## src/rtl/handshake_pkg.sv

```systemverilog
// Shared types, default parameters and the index-width helper for the
// handshake round-robin arbiter.
package handshake_pkg;

  typedef bit [7:0] value_t;

  localparam int DEFAULT_NUM   = 4;
  localparam int DEFAULT_WIDTH = 8;

  // An index needs at least one bit even when $clog2 would return 0.
  function automatic int id_width(input int num);
    return (num < 2) ? 1 : $clog2(num);
  endfunction

endpackage

```

## src/rtl/rr_priority_pick.sv

```systemverilog
// Combinational round-robin pick: first asserted request at or after ptr,
// wrapping modulo NUM. Returns a one-hot grant, its index and an any flag.
module rr_priority_pick
  import handshake_pkg::*;
#(
  parameter int NUM = DEFAULT_NUM,
  parameter int IDW = id_width(DEFAULT_NUM)
) (
  input  logic [NUM-1:0] req,
  input  logic [IDW-1:0] ptr,
  output logic [NUM-1:0] grant,
  output logic [IDW-1:0] idx,
  output logic           any
);

  logic [IDW:0]   sum;
  logic [IDW-1:0] cand;
  logic           found;

  // Extra bit on sum keeps ptr+i from overflowing before the wrap.
  always_comb begin
    grant = '0;
    idx   = '0;
    found = 1'b0;
    sum   = '0;
    cand  = '0;
    for (int i = 0; i < NUM; i++) begin
      sum = {1'b0, ptr} + (IDW+1)'(i);
      if (sum >= (IDW+1)'(NUM))
        sum = sum - (IDW+1)'(NUM);
      cand = sum[IDW-1:0];
      if (!found && req[cand]) begin
        found       = 1'b1;
        grant[cand] = 1'b1;
        idx         = cand;
      end
    end
  end

  assign any = |req;

endmodule

```

## src/rtl/handshake_rr_arbiter.sv

```systemverilog
// Round-robin arbiter merging NUM valid/ready sources onto one registered
// output channel. Define HANDSHAKE_RR_ARBITER_ID_EN to add the o_id port.
module handshake_rr_arbiter
  import handshake_pkg::*;
#(
  parameter int NUM   = DEFAULT_NUM,
  parameter int WIDTH = DEFAULT_WIDTH
) (
  input  logic                      clock,
  input  logic                      reset_n,
  input  logic [WIDTH-1:0]          i_value [NUM],
  input  logic [NUM-1:0]            i_valid,
  output logic [NUM-1:0]            o_ready,
  output logic [WIDTH-1:0]          o_value,
  output logic                      o_valid,
  input  logic                      i_ready
`ifdef HANDSHAKE_RR_ARBITER_ID_EN
  ,
  output logic [id_width(NUM)-1:0]  o_id
`endif
);

  localparam int IDW = id_width(NUM);

  logic [IDW-1:0] ptr;
  logic [IDW-1:0] pick_idx;
  logic [IDW-1:0] ptr_next;
  logic [NUM-1:0] pick_grant;
  logic           pick_any;
  logic           load;
  logic           take;

  rr_priority_pick #(
    .NUM (NUM),
    .IDW (IDW)
  ) u_pick (
    .req   (i_valid),
    .ptr   (ptr),
    .grant (pick_grant),
    .idx   (pick_idx),
    .any   (pick_any)
  );

  // Draining and reloading the output register happen on the same edge.
  assign load     = ~o_valid | i_ready;
  assign take     = load & pick_any;
  assign o_ready  = pick_grant & {NUM{reset_n & take}};
  assign ptr_next = (pick_idx == IDW'(NUM-1)) ? '0 : pick_idx + 1'b1;

  always_ff @(posedge clock) begin
    if (!reset_n) begin
      o_valid <= 1'b0;
      o_value <= '0;
      ptr     <= '0;
    end else if (load) begin
      if (pick_any) begin
        o_valid <= 1'b1;
        o_value <= i_value[pick_idx];
        ptr     <= ptr_next;
      end else begin
        o_valid <= 1'b0;
      end
    end
  end

`ifdef HANDSHAKE_RR_ARBITER_ID_EN
  always_ff @(posedge clock) begin
    if (!reset_n)
      o_id <= '0;
    else if (take)
      o_id <= pick_idx;
  end
`endif

endmodule

```

## config.mk

```make
export PLATFORM = ihp-sg13g2
export DESIGN_NAME = handshake_rr_arbiter
export DESIGN_NICKNAME = d
export VERILOG_FILES = /design/src/rtl/handshake_pkg.sv /design/src/rtl/rr_priority_pick.sv /design/src/rtl/handshake_rr_arbiter.sv
export SDC_FILE = /design/constraint.sdc
export NUM_CORES = 1
export LEC_CHECK = 0
export BUFFER_PORTS_ARGS = -buffer_cell sg13g2_buf_2
export CORE_AREA = 20 20 83 86
export DETAILED_ROUTE_END_ITERATION = 10
export DIE_AREA = 0 0 103 106
export MAX_ROUTING_LAYER = Metal4
export PLACE_DENSITY = 0.77
export SYNTH_ARGS = -nofsm -noshare
export SYNTH_HDL_FRONTEND = slang
export SYNTH_SLANG_ARGS = --single-unit
```

## constraint.sdc

```tcl
create_clock -name clock -period 1.3 [get_ports clock]
set_input_delay 0.13 -clock clock [delete_from_list [all_inputs] [get_ports clock]]
set_output_delay 0.13 -clock clock [all_outputs]
set_load 0.01 [all_outputs]
```

Word level (Yosys, flattened, before mapping)
Cells that the tools add are included.
- register bits: 11
- logic and storage cells: 82
- add/sub/neg operators: 8
- $lt $le $gt $ge: 13
- eq/ne operators: 1
- multiplexer cells: 36
- bitwise gates (word level): 9
- reduce and logical (&&, ||, !) cells: 12
- operator list (operator ; count):
    2-bit two-way mux ; 9
    8-bit binary-select mux with 2-bit select ; 1
    4-bit two-way mux ; 4
    8-bit two-way mux ; 2
    3-bit >= comparator (second input constant) ; 4
    2-bit by 3-bit < comparator with 1-bit output (second input constant) ; 4
    1-bit two-way mux ; 12
    4-bit OR ; 3
    1-bit binary-select mux with 2-bit select ; 4
    1-bit demux with 2-bit select ; 4
    2-bit by 1-bit >= comparator with 1-bit output (second input constant) ; 4
    2-bit by 1-bit subtractor with 2-bit output (second input constant) ; 4
    1-bit logical AND ; 7
    2-bit by 2-bit adder with 3-bit output (second input constant) ; 2
    4-bit AND ; 1
    4-bit OR reduction ; 1
    2-bit by 1-bit adder with 3-bit output (second input constant) ; 1
    2-bit by 3-bit >= comparator with 1-bit output (second input constant) ; 1
    1-bit zero test ; 3
    2-bit inverter with 3-bit output ; 1
    2-bit by 1-bit adder with 2-bit output (second input constant) ; 1
    1-bit AND ; 2
    2-bit equality test (second input constant) ; 1
    2-bit AND reduction ; 1
    other kinds (2) ; 2

Longest topological paths before layout
Gate-level depths: netlist (run 1).
- word-level depth: 18
- gate-level depth with buffers: 8

Cells and area by module
A second synthesis (run 1) with hierarchy kept.
- cell total of the unflattened synthesis: 103
- area, all modules: 1681.9 um2
- by module, submodules not included (module ; times used ; cells an instance ; area each (um2) ; sequential area each (um2)):
    handshake_rr_arbiter ; 1 ; 68 ; 1364.4 ; 538.9
    rr_priority_pick ; 1 ; 35 ; 317.5 ; 0.0

Worst setup path before layout (run 1)
Ideal clock, no wire load.
- kind: register to register
- start point: reg ptr[1]
- end point: reg o_value[0]
- setup time: 125 ps
- arrival time: 1055 ps
- required time: 1175 ps
- setup slack: 120 ps
- cell stages (with the launch flop): 8
- buffers on the path: 2
- period minus slack after synthesis: 1180 ps
- cells stage by stage: dfrbpq_1 > mux2_1 > a221oi_1 > buf_8 > buf_16 > mux2_1 > nand2_1 > nand3_1
- cells in the longest elaborated chain, start to end: 18
- elaborated cells between the ends (all ways): 40
- RTL lines (item ; RTL line ; source):
    start, declared ; handshake_rr_arbiter.sv:25 ; logic [IDW-1:0] ptr;
    start signal, assigned ; handshake_rr_arbiter.sv:59 ; ptr <= ptr_next;
    branches (longest 13 deep; another with 2-bit by 1-bit adder with 3-bit output) ; -- ;
    2-bit two-way mux * ; rr_priority_pick.sv:32 ; if (!found && req[cand]) begin
    2-bit inverter with 3-bit output (implied by the code) * ; handshake_rr_arbiter.sv:58 ; o_value <= i_value[pick_idx];
    8-bit binary-select mux with 2-bit select * ; handshake_rr_arbiter.sv:58 ;
    8-bit two-way mux (implied by the code) * (2 in a row) ; handshake_rr_arbiter.sv:58 ;
    end signal, assigned ; handshake_rr_arbiter.sv:58 ;
    end, declared ; handshake_rr_arbiter.sv:14 ; output logic [WIDTH-1:0] o_value,
Every way passes the cells marked *. The select of a mux whose other input is x is not followed.
A chain may end at the register's enable or synchronous reset.

Final worst setup path (run 1)
- start point: reg ptr[1]
- end point: reg o_value[2]
Same word-level chain as after synthesis.

==> results.txt, run 1 <==
The flow ran to the end, and the final reports show no timing, DRC or antenna violations. In the finished design, the share of the clock period the worst path needs comes to 93.9%. The root buffer cell is buf_2.

STA classifies the critical path startpoint as a flip-flop. The highest achievable clock rate came out at 819 MHz. The clock sink count is 11. The critical path is of the flip-flop to flip-flop type. The via count of the first global-routing pass was 950. The overall overflow remaining after global route is 0. A synthesized cell averages 15.2 um2. The tap cell count came out at 0.

The count of buffers inserted at the top-level ports came out at 51. Clock skew on the completed layout was measured at 0.00144 ns. Data on the critical path is required at its endpoint by 1.36 ns. The total iterations of the first detailed-routing run came out at 4. The count of unique library cells instantiated by Yosys is 25. The total inserted antenna cells came out at 0. The mapped cell area is 1610 um2. The transition time at the pin with the least slew margin is 0.186 ns. The number of synthesized register bits is 11.

The detailed-route wire length per cell came out at 23.7 um. The number of hold-repair buffers added at the cts stage is 0. The maximum clock insertion buffer count came out at 2. The leakage power is 109 nW. Setup repair after global routing left no endpoint under its margin. The share of final-layout standard cells stronger than drive strength 1 came out at 39.8%. The number of antenna violations at the first check in global routing came out at 0.

TritonCTS built the clock tree. The register clock-pin slew on the reported worst setup and hold paths came out at 0.07 ns. In this run the number of H-tree levels came out at 1. The number of buffers created by CTS is 3. The most common cell after layout, fill and taps aside is buf_2.

In this run the worst hold path is classified as input pin to flip-flop. The number of top-level design ports came out at 52. Summing over every cut layer, the via total after detailed routing is 929. Synthesis produced a netlist whose cell count is 106. The core footprint came out at 3770 um2. In this run the remaining antenna-violating nets after routing total 0. The detailed router's first-iteration violation count came out at 58. The area of the die came out at 10900 um2. The top cell types in the final layout, fill and taps aside, are 57 x buf_2, 19 x nand2_1, 16 x nand3_1. The remaining routing DRC violations came out at 0. The total setup violations reported at the end of the flow is 0. The maximum vdd ir drop is 3.24 mV. Global routing consumed, over all layers together, 7.27% of the routing resources. The fraction of the yosys area taken by sequential cells came out at 33.4%. The sum of net half-perimeters after detailed placement is 3580 um.

The row count is 16. The via density per instance is 5.28. Headroom to the max-slew limit came out at 92.6%. The routed wire length is 4180 um. Routability-driven placement finished with a final weighted congestion of 0.653.

Of all nets on the critical path, the largest fanout is 5. The insertion delay to the later sink of the worst-skew pair came out at 0.17 ns. The count of pins over their slew limit came out at 0. Dividing total power by cell area gives a power density of 426 nW/um2.

For this configuration, the core starts out at a cell density of 42.7%. The fraction of the core area covered by cells at the end of the flow came out at 57.4%. The die is 106 um tall. The kind of capture point of the worst setup path is a flip-flop. Summed over all failing endpoints, the final setup total negative slack is 0 ns. The final-layout fill cell count came out at 233. The first-pass GRT wire length came out at 6180 um.

From left edge to right edge, the die measures 103 um. The number of hold violations in the final report came out at 0. Max-cap violations in this run came to 0.

The data arrival time of the critical path is 1.28 ns. The number of nets in the finished design is 216. The minimum clock period after layout is 1.22 ns. The max-fanout violation count is 0. The layout overhead on the synthesized area came out at 34.2%. Entering global routing, the biggest net connects 9 pins. In the synthesized netlist the dominant register cell turns out to be dfrbpq_1. For this run, the number of Yosys warnings is 1.
==> area by class of cell <==
type	count	area, um2	share of cell area [%]
sequential	11	541	25.0
inverter	6	34.5	1.59
multi-input combinational	83	920	42.5
timing repair buffer	61	557	25.7
clock buffer	3	27.2	1.26
clock inverter	1	5.44	0.251
tie	11	79.8	3.69
==> path summary, 6_finish.rpt <==
check	start	end	slack (ns)	cells past startpoint
setup / recovery	ptr[1]	o_value[2]	0.08	7
hold / removal	reset_n	o_valid	0.16	3
setup reg to reg	ptr[1]	o_value[2]	0.08	7
hold reg to reg	o_value[2]	o_value[2]	0.33	2
==> kinds of logic after synthesis <==
| group | Yosys count | share of synthesized area, % |
|---|---|---|
| mux | 17 | 20.0 |
| flops | 11 | 33.4 |
| buf+inv | 11 | 9.11 |
| compound gates | 16 | 11.0 |
| other cells | 1 | 0.450 |
| simple gates | 50 | 26.0 |
==> through the flow <==
stage          power (mW)  cell area (um2)  hold WS (ns)  setup slack [ns]  instances
2_1_floorplan       0.713             1690         0.261             0.120        116
3_3_place_gp        0.792             2110         0.311             0.103        170
3_5_place_dp        0.800             2110         0.314            0.0497        170
4_1_cts             0.924             2150         0.164            0.0347        175
5_1_grt             0.967             2160         0.161           0.00401        176
6_report            0.921             2160         0.161            0.0788        176
==> where the power goes <==
part           total, mW  switching, mW  internal (mW)
Clock              0.126         0.0771         0.0487
Sequential         0.521         0.0149          0.506
Combinational      0.274          0.121          0.154
Total              0.921          0.213          0.708
==> what timing repair did <==
item                       CTS  global route
setup endpoints to repair    1             8
gates resized for setup      0             2
setup buffers                1             1
cloned                       0             0
==> registers in the layout, summed over array words and instances (netlist names) <==
name,count
o_valid,1
o_value,8
ptr,2
==> critical path, cell delays in order (launching register included) <==
cell      delay (ns)
dfrbpq_2        0.23
mux2_1          0.16
a221oi_1        0.17
buf_2           0.15
buf_1           0.11
mux2_2          0.19
nand2_1         0.04
nand3_1         0.06
==> per-layer routing <==
layer	vias to the layer above	share of wire (%)	wire [um]	global-route usage (%)
Metal5	-	0	0	-
Metal4	0	1.7	70	0
Metal3	19	38	1580	7.14
Metal2	402	60	2530	14.7
Metal1	508	-	-	-
==> synthesized netlist by cell type, drive strengths merged (3+ instances only) <==
library cell  number  area, um2
nand2             19        138
mux2              17        323
nand3             16        145
dfrbpq            11        539
inv                6       34.5
buf                5        112
nor2               5       39.9
a21oi              4       36.3
a221oi             4       58.1
o21ai              4       36.3
nand2b             3       27.2
nor2b              3       30.8
(Power assumes the default switching activity.)
==> inputs of run 2 (changes only) <==
--- a/config.mk
+++ b/config.mk
@@ -9,8 +9,9 @@
 export CORE_AREA = 20 20 83 86
 export DETAILED_ROUTE_END_ITERATION = 10
 export DIE_AREA = 0 0 103 106
+export GPL_TIMING_DRIVEN = 0
 export MAX_ROUTING_LAYER = Metal4
-export PLACE_DENSITY = 0.77
+export PLACE_DENSITY = 0.8
 export SYNTH_ARGS = -nofsm -noshare
 export SYNTH_HDL_FRONTEND = slang
 export SYNTH_SLANG_ARGS = --single-unit
==> constraint.sdc (replaced) <==
create_clock -name clock -period 1.1 [get_ports clock]
set_input_delay 0.11 -clock clock [delete_from_list [all_inputs] [get_ports clock]]
set_output_delay 0.11 -clock clock [all_outputs]
set_load 0.01 [all_outputs]
==> run 2 against run 1 <==
Compared with the run above: the flow now finishes with violations (setup timing); clock skew rose by 0.00051 ns; utilization rose by 7.6 points; critical path depth rose by 3; non-clock buffer count up 15; routed wire length increased by 14%; flip-flop and latch count is the same; global-route usage is 0.70 points higher; critical endpoint is now o_value[3]; largest cell class unchanged; highest routed layer unchanged.
==> results.txt, run 2 (same netlist as run 1, synthesis figures left out) <==
The flow ran to the end, but the final reports show violations. The checks that failed: setup timing. The total iterations of the first detailed-routing run is 4 (unchanged). The most common cell after layout, fill and taps aside is buf_2. The tap cell count was 0 (unchanged).

The part of the total power dissipated in the clock network is 12.4% (-1.3 points). The total via count after detailed routing came to 1013 (+9.0%). The global placement routability congestion came to 0.658 (+0.72%).

The core footprint came out at 3770 um2 (unchanged). The data required time of the worst path came out at 1.16 ns (-0.20 ns). The clock sink count is 11 (unchanged). The number of levels in the clock H-tree came to 1 (unchanged). The detailed router's first-iteration violation count was 57 (-1.7%). The library cells used most frequently in the layout, excluding fill and tap cells, are 57 x buf_2, 18 x nand2_1, 16 x nand3_1.

The total inserted antenna cells was 0 (unchanged). The first-pass GRT wire length was 6620 um (+7.1%). The transition time at the pin with the least slew margin was 0.266 ns (+0.0805 ns). The number of top-level design ports came out at 52 (unchanged).

The sum of net half-perimeters after detailed placement came to 3800 um (+6.2%). The number of buffers created by CTS came out at 3 (unchanged). The post-placement worst setup slack came out at -0.727 ns (-0.777 ns). The power share of the combinational group came out at 36.5% (+6.7 points). The final sum of negative setup slack came out at -2.34 ns (-2.34 ns). The register clock-pin slew on the reported worst setup and hold paths is 0.07 ns (about the same). The count of pins over their slew limit is 0 (unchanged). The share of the clock period used by the worst path after layout came out at 123% (+29 points). The minimum setup slack in the final design was -0.253 ns (-0.332 ns).

The area of the die is 10900 um2 (unchanged). The min-delay analysis places its worst path in the category input pin to flip-flop. The TritonCTS clock tree is built. The cell area after placement is 2180 um2 (+3.1%). The share of final-layout standard cells stronger than drive strength 1 was 42.9% (+3.2 points). The number of hold violations in the final report came out at 0 (unchanged). The total setup violations reported at the end of the flow came out at 12 (+12). The final clock skew came to 0.00195 ns (+0.000508 ns). The insertion delay to the later sink of the worst-skew pair is 0.17 ns (about the same). The count of buffers inserted at the top-level ports came out at 50 (-2.0%). The detailed-route wire length per cell came out at 24.9 um (+5.0%). The fraction of the core area covered by cells at the end of the flow came to 65.0% (+7.6 points). The via count of the first global-routing pass is 971 (+2.2%). The highest achievable clock rate came to 739 MHz (-9.7%). The sequential power share is 51.1% (-5.5 points). The maximum vdd ir drop came out at 8.45 mV (+160%). The worst hold path terminates at o_value[1].

The startpoint identified for the worst hold timing path is reset_n. The power density relative to cell area came to 492 nW/um2 (+16%). The routed wire length came out at 4760 um (+14%). The worst reg2reg path depth was 10 (+3). The cell depth of the worst hold path is 3 (unchanged). The worst hold margin was 0.148 ns (-0.0124 ns). The final non-filler cell area was 2450 um2 (+13%). The overall power came out at 1.21 mW (+31%). The via density per instance came out at 5.30 (+0.48%). The number of antenna violations at the first check in global routing is 0 (unchanged). The data arrival time of the critical path is 1.41 ns (+0.13 ns). The detailed-routed wire length on Metal3 is 1760 um (+11%). The largest net degree at the start of global routing was 9 (unchanged). The design internal power is 0.923 mW (+30%). Setup repair after global routing could not meet its margin everywhere. The worst relative slew slack is 89.4% (-3.2 points). The number of antenna-violating nets in the routed design was 0 (unchanged). The die span in x came to 103 um (unchanged).

In this run the top signal layer used is Metal4. The fraction of power spent switching nets is 23.4% (+0.31 points). The max-fanout violation count is 0 (unchanged). The kind of capture point of the worst setup path is a flip-flop. The row count came out at 16 (unchanged). The minimum clock period after layout is 1.35 ns (+0.132 ns). The count of max-cap constraint violations is 0 (unchanged). The net load switching power came out at 0.282 mW (+33%). The starting utilization of the core area came out at 42.7% (unchanged). In this run the critical register-to-register path is captured at o_value[3]. The overall overflow remaining after global route is 0 (unchanged).

The number of flip-flops in the largest register came out at 8 (unchanged). The number of hold-repair buffers added at the cts stage was 0 (unchanged). The number of nets in the finished design was 231 (+6.9%). The non-filler instance count after layout is 191 (+8.5%). The largest registers in the layout are o_value: 8 flops, ptr: 2 flops, o_valid: 1 flops. The root buffer cell is buf_2. The critical path launch point type is a flip-flop.

The worst-case register-to-register setup slack is -0.25 ns (-0.33 ns). The remaining routing DRC violations is 0 (unchanged). The layout overhead on the synthesized area is 52.0%. The Metal2 layer wirelength in the final routing came out at 2800 um (+11%). The leakage power came out at 100 nW (-7.9%). The amount of wire on Metal4 after detailed routing came out at 194 um (+180%). The worst register-to-register path begins at ptr[1]. The maximum clock insertion buffer count is 2 (unchanged). The worst setup path is of the flip-flop to flip-flop kind. The die height is 106 um (unchanged). The number of instances in the placed design was 171 (+0.59%). The global-route usage over all layers is 7.97% (+0.70 points).

The register with the most flip-flops in the final layout is o_value. The maximum net fanout on the critical path was 8 (+3).
## run 2: how the worst max path moves through the flow
stage / start / to / slack, ns / cells past startpoint
floorplan: ptr[1] / o_value[0] / -0.03 / 7
CTS: ptr[1] / o_ready[3] / -0.27 / 8
global route: ptr[1] / o_ready[3] / -0.34 / 8
detailed placement: ptr[1] / o_value[2] / -0.73 / 9
finish: ptr[1] / o_value[3] / -0.25 / 10
global placement: ptr[1] / o_value[2] / -0.11 / 7
## run 2: what timing repair did
action | CTS | global route
pin swaps | 1 | 3
setup buffers | 7 | 9
resized for setup | 12 | 6
endpoints found under the setup margin | 10 | 13
## run 2: layer usage
layer | global-route usage (%) | up-vias
Metal3 | 6.98 | 26
Metal5 | - | -
Metal1 | - | 538
Metal4 | 0.138 | 0
Metal2 | 17.2 | 449
## run 2: final cells by class
cell class	instances	area (um2)
Clock inverter	1	5.44
Fill cell	208	1320
Buffer	5	112
Inverter	6	34.5
Timing Repair Buffer	71	713
Tie cell	11	79.8
Clock buffer	3	27.2
Sequential cell	11	541
Multi-Input combinational cell	83	938
## run 2: power groups by stage
stage	Sequential [mW]	Clock [mW]	Combinational (mW)
after floorplan	0.634	0	0.210
after global placement	0.627	0	0.331
after detailed placement	0.629	0	0.348
after CTS	0.616	0.151	0.410
after global routing	0.619	0.162	0.472
final	0.616	0.149	0.440
## run 2: worst max-delay path, stage by stage, from the launching register on
cell	delay (ns)
dfrbpq_2	0.22
mux2_1	0.16
a221oi_1	0.19
buf_8	0.13
buf_16	0.07
buf_16	0.06
buf_16	0.06
buf_1	0.08
mux2_1	0.16
nand2_1	0.04
nand3_1	0.06
==> inputs of run 3 (changes only) <==
--- a/config.mk
+++ b/config.mk
@@ -5,13 +5,14 @@
 export SDC_FILE = /design/constraint.sdc
 export NUM_CORES = 1
 export LEC_CHECK = 0
+export ABC_AREA = 1
 export BUFFER_PORTS_ARGS = -buffer_cell sg13g2_buf_2
-export CORE_AREA = 20 20 83 86
+export CORE_MARGIN = 20
+export CORE_UTILIZATION = 46
 export DETAILED_ROUTE_END_ITERATION = 10
-export DIE_AREA = 0 0 103 106
 export GPL_TIMING_DRIVEN = 0
 export MAX_ROUTING_LAYER = Metal4
-export PLACE_DENSITY = 0.8
+export PLACE_DENSITY = 0.83
 export SYNTH_ARGS = -nofsm -noshare
 export SYNTH_HDL_FRONTEND = slang
 export SYNTH_SLANG_ARGS = --single-unit
==> run 3 against run 2 <==
Compared with the run above: the run still ends with setup timing unresolved; non-clock buffer count rose by 21; clock skew fell by 0.0018 ns; worst setup slack got worse by 0.21 ns; clock-buffer cell count stayed put; design area grew 30%; register-to-register slack got worse by 0.18 ns; routed wire length up 28%; area after synthesis grew 25%; synthesized cell count grew 66%; critical path depth unchanged; highest routed layer unchanged.
==> results.txt, run 3 <==
The maximum clock insertion buffer count is 2 (unchanged). The number of top-level design ports is 52 (unchanged). The number of buffers created by CTS is 3 (unchanged). The largest net degree at the start of global routing was 9 (unchanged). The detailed-routed wire length on Metal3 was 2630 um (+49%). The max-fanout violation count is 0 (unchanged). The share of the clock period used by the worst path after layout came out at 143% (+20 points).

The kind of path behind the tightest hold check is input pin to flip-flop. The number of nets in the finished design came to 317 (+37%). The number of hold violations in the final report is 0 (unchanged). The total setup violations reported at the end of the flow came out at 14 (+2).

The minimum setup slack in the final design came out at -0.468 ns (-0.215 ns). The clock sink count came out at 11 (unchanged). The total via count after detailed routing is 1526 (+51%). TritonCTS built the clock tree. The global placement routability congestion came out at 0.742 (+13%).

Ranked by instance count, the synthesized netlist is headed by 39 x nand3_1, 32 x nand2_1, 16 x nand2_2. The portion of synthesized cell area occupied by the leading cell type came out at 26.6% (-6.8 points). The library cell used most frequently in the layout, excluding fill and tap cells, is buf_2.

The layout overhead on the synthesized area is 57.3%. In this run the most critical hold path is launched from reset_n. The mapped cell area came out at 2020 um2 (+25%). The largest register by flop count is o_value.

The die height is 106 um (+0.30%). STA classifies the critical path endpoint as a primary output. The critical path is of the flip-flop to primary output type. The register clock-pin slew on the reported worst setup and hold paths is 0.06 ns (about the same). The highest achievable clock rate is 638 MHz (-14%). The largest registers in the layout are o_value: 8 flops, ptr: 2 flops, o_valid: 1 flops. The first-pass GRT wire length came out at 9380 um (+42%).

In this run the critical register-to-register path is launched from ptr[0]. The minimum clock period after layout came out at 1.57 ns (+0.215 ns). The row count was 16 (unchanged). The Metal2 layer usage reported by global route came to 19.9% (+2.7 points). The post-placement worst setup slack came to -0.911 ns (-0.184 ns).

The number of antenna-violating nets in the routed design is 0 (unchanged). The maximum net fanout on the critical path is 5 (-3). The area used by multi-input combinational logic is 1390 um2 (+48%). The checks that failed: setup timing. The amount of wire on Metal4 after detailed routing is 291 um (+50%). The final clock skew is 0.000155 ns (-0.00179 ns). The count of unique library cells instantiated by Yosys is 24 (-4.0%). The detailed router's first-iteration violation count came to 112 (+96%). The fraction of the yosys area taken by sequential cells came out at 26.6% (-6.8 points). The highest-utilization routing layer at the global route stage is Metal2. The routed wire length came out at 6110 um (+28%). The Metal2 layer wirelength in the final routing is 3180 um (+13%).

The total iterations of the first detailed-routing run came to 4 (unchanged). The area of the die came out at 11300 um2 (+3.5%). The number of standard cells after synthesis came out at 176 (+66%). The final-layout fill cell count is 193 (-7.2%). The remaining routing DRC violations came to 0 (unchanged). The maximum vdd ir drop is 21.3 mV (+150%). The flow ran to the end, but the final reports show violations. The number of flip-flops in the largest register is 8 (unchanged). The total inserted antenna cells came out at 0 (unchanged). Setup repair after global routing could not meet its margin everywhere.

The sum of net half-perimeters after detailed placement came out at 4400 um (+16%). The tap cell count came out at 0 (unchanged). The top cell types in the final layout, fill and taps aside, are 59 x buf_2, 39 x nand3_1, 28 x nand2_1. The number of synthesis warnings is 1 (unchanged). The non-filler instance count after layout is 277 (+45%). In the post-synthesis netlist, the cell with the most instances is nand3_1. The data arrival time of the critical path is 1.46 ns (+0.05 ns). The power density relative to cell area came out at 1140 nW/um2 (+130%). The die span in x is 106 um (+3.2%). The area used by sequential logic in the layout came to 543 um2 (+0.34%). The via density per instance came out at 5.51 (+3.9%). The biggest area contributor in the post-synthesis netlist is dfrbpq_1. The overall overflow remaining after global route came out at 0 (unchanged). The count of pins over their slew limit was 0 (unchanged).

The worst setup path is launched from a flip-flop. The transition time at the pin with the least slew margin came out at 0.241 ns (-0.0251 ns). The number of synthesized register bits was 11 (unchanged). The count of buffers inserted at the top-level ports was 51 (+2.0%). The starting utilization of the core area is 50.9% (+8.1 points). In this run the worst setup path begins at ptr[0]. The number of instances in the placed design is 248 (+45%). In the post-synthesis netlist, the biggest area contributors are dfrbpq_1 27%, nand3_1 17%, nand2_1 11%, nand2_2 8.6%, a21oi_1 5.8%. The worst relative slew slack came out at 90.4% (+1.0 points).

The count of max-cap constraint violations is 0 (unchanged). The average size of a mapped cell came out at 11.5 um2 (-24%). The global-route usage over all layers was 10.6% (+2.6 points). The tree is rooted in a buf_2. The detailed-route wire length per cell is 22.0 um (-12%). The leakage power came out at 72.7 nW (-28%).

The via count of the first global-routing pass came out at 1516 (+56%). The insertion delay to the later sink of the worst-skew pair came to 0.16 ns (about the same). The core footprint is 3980 um2 (+5.4%). The global routing Metal4 resource utilization is 0.439% (+0.30 points).

The share of final-layout standard cells stronger than drive strength 1 was 44.4% (+1.5 points). In the synthesized netlist the dominant register cell turns out to be dfrbpq_1. The number of antenna violations at the first check in global routing is 0 (unchanged). The Metal3 demand-to-capacity share in global routing came out at 11.2% (+4.2 points).

The number of levels in the clock H-tree came out at 1 (unchanged). The data required time of the worst path was 0.99 ns (-0.17 ns).
==> run 3: path summary, 6_finish.rpt <==
kind | depth (start not counted) | slack (ns) | end
setup / recovery | 10 | -0.47 | o_ready[1]
hold / removal | 3 | 0.11 | o_value[5]
setup reg to reg | 16 | -0.43 | o_value[3]
hold reg to reg | 2 | 0.35 | o_valid
==> run 3: critical path, stage by stage, from the launching register on <==
cell	delay, ns
dfrbpq_2	0.24
buf_8	0.09
xnor2_1	0.15
nor2_2	0.08
nor2_2	0.12
buf_1	0.10
nand3_1	0.15
nor3_2	0.11
nor3_2	0.06
nor2_1	0.08
buf_2	0.11
==> run 3: cell families after synthesis <==
family                    share of synthesized area (%)
buffers and inverters                              9.78
DFF                                                26.6
other                                             0.359
xor gates and xnor gates                           1.43
AOI/OAI and AO/OA                                  10.8
and+or+nand+nor                                    51.0
==> run 3: timing repair <==
action / 4_1_cts / 5_1_grt
setup buffers: 23 / 6
pin swaps: 11 / 27
hold buffers: 0 / 0
gates resized for setup: 32 / 27
hold endpoints to repair: 0 / 0
setup endpoints to repair: 14 / 14
==> run 3: through the flow <==
stage | hold slack, ns | total power, mW | util, % | setup TNS (ns) | area (um2)
after global routing | 0.106 | 3.89 | 80.0 | -7.43 | 3180
after detailed placement | 0.290 | 2.60 | 66.4 | -9.56 | 2640
after floorplan | 0.197 | 2.06 | - | -1.80 | 2100
final | 0.113 | 3.62 | 80.0 | -5.66 | 3180
after CTS | 0.106 | 3.17 | 75.5 | -5.30 | 3000
after global placement | 0.288 | 2.51 | 64.4 | -4.24 | 2560
==> run 3: area by class of cell <==
type,count,area share (%)
clock buffers,3,0.855
multi-input cells,143,43.6
clock inverters,1,0.171
tie cells,11,2.51
plain buffers,8,4.10
inverters,11,2.39
flip-flops and latches,11,17.0
repair buffers,89,29.3
==> run 3: per-layer routing <==
layer	part of all wire [%]	vias up
Metal5	0	-
Metal4	4.8	0
Metal3	43	44
Metal2	52	689
Metal1	-	793
==> run 3: where the power goes <==
| part | internal, mW | total (mW) | switching [mW] |
|---|---|---|---|
| registers | 0.756 | 0.827 | 0.0706 |
| clock network | 0.0572 | 0.140 | 0.0830 |
| logic | 1.34 | 2.66 | 1.31 |
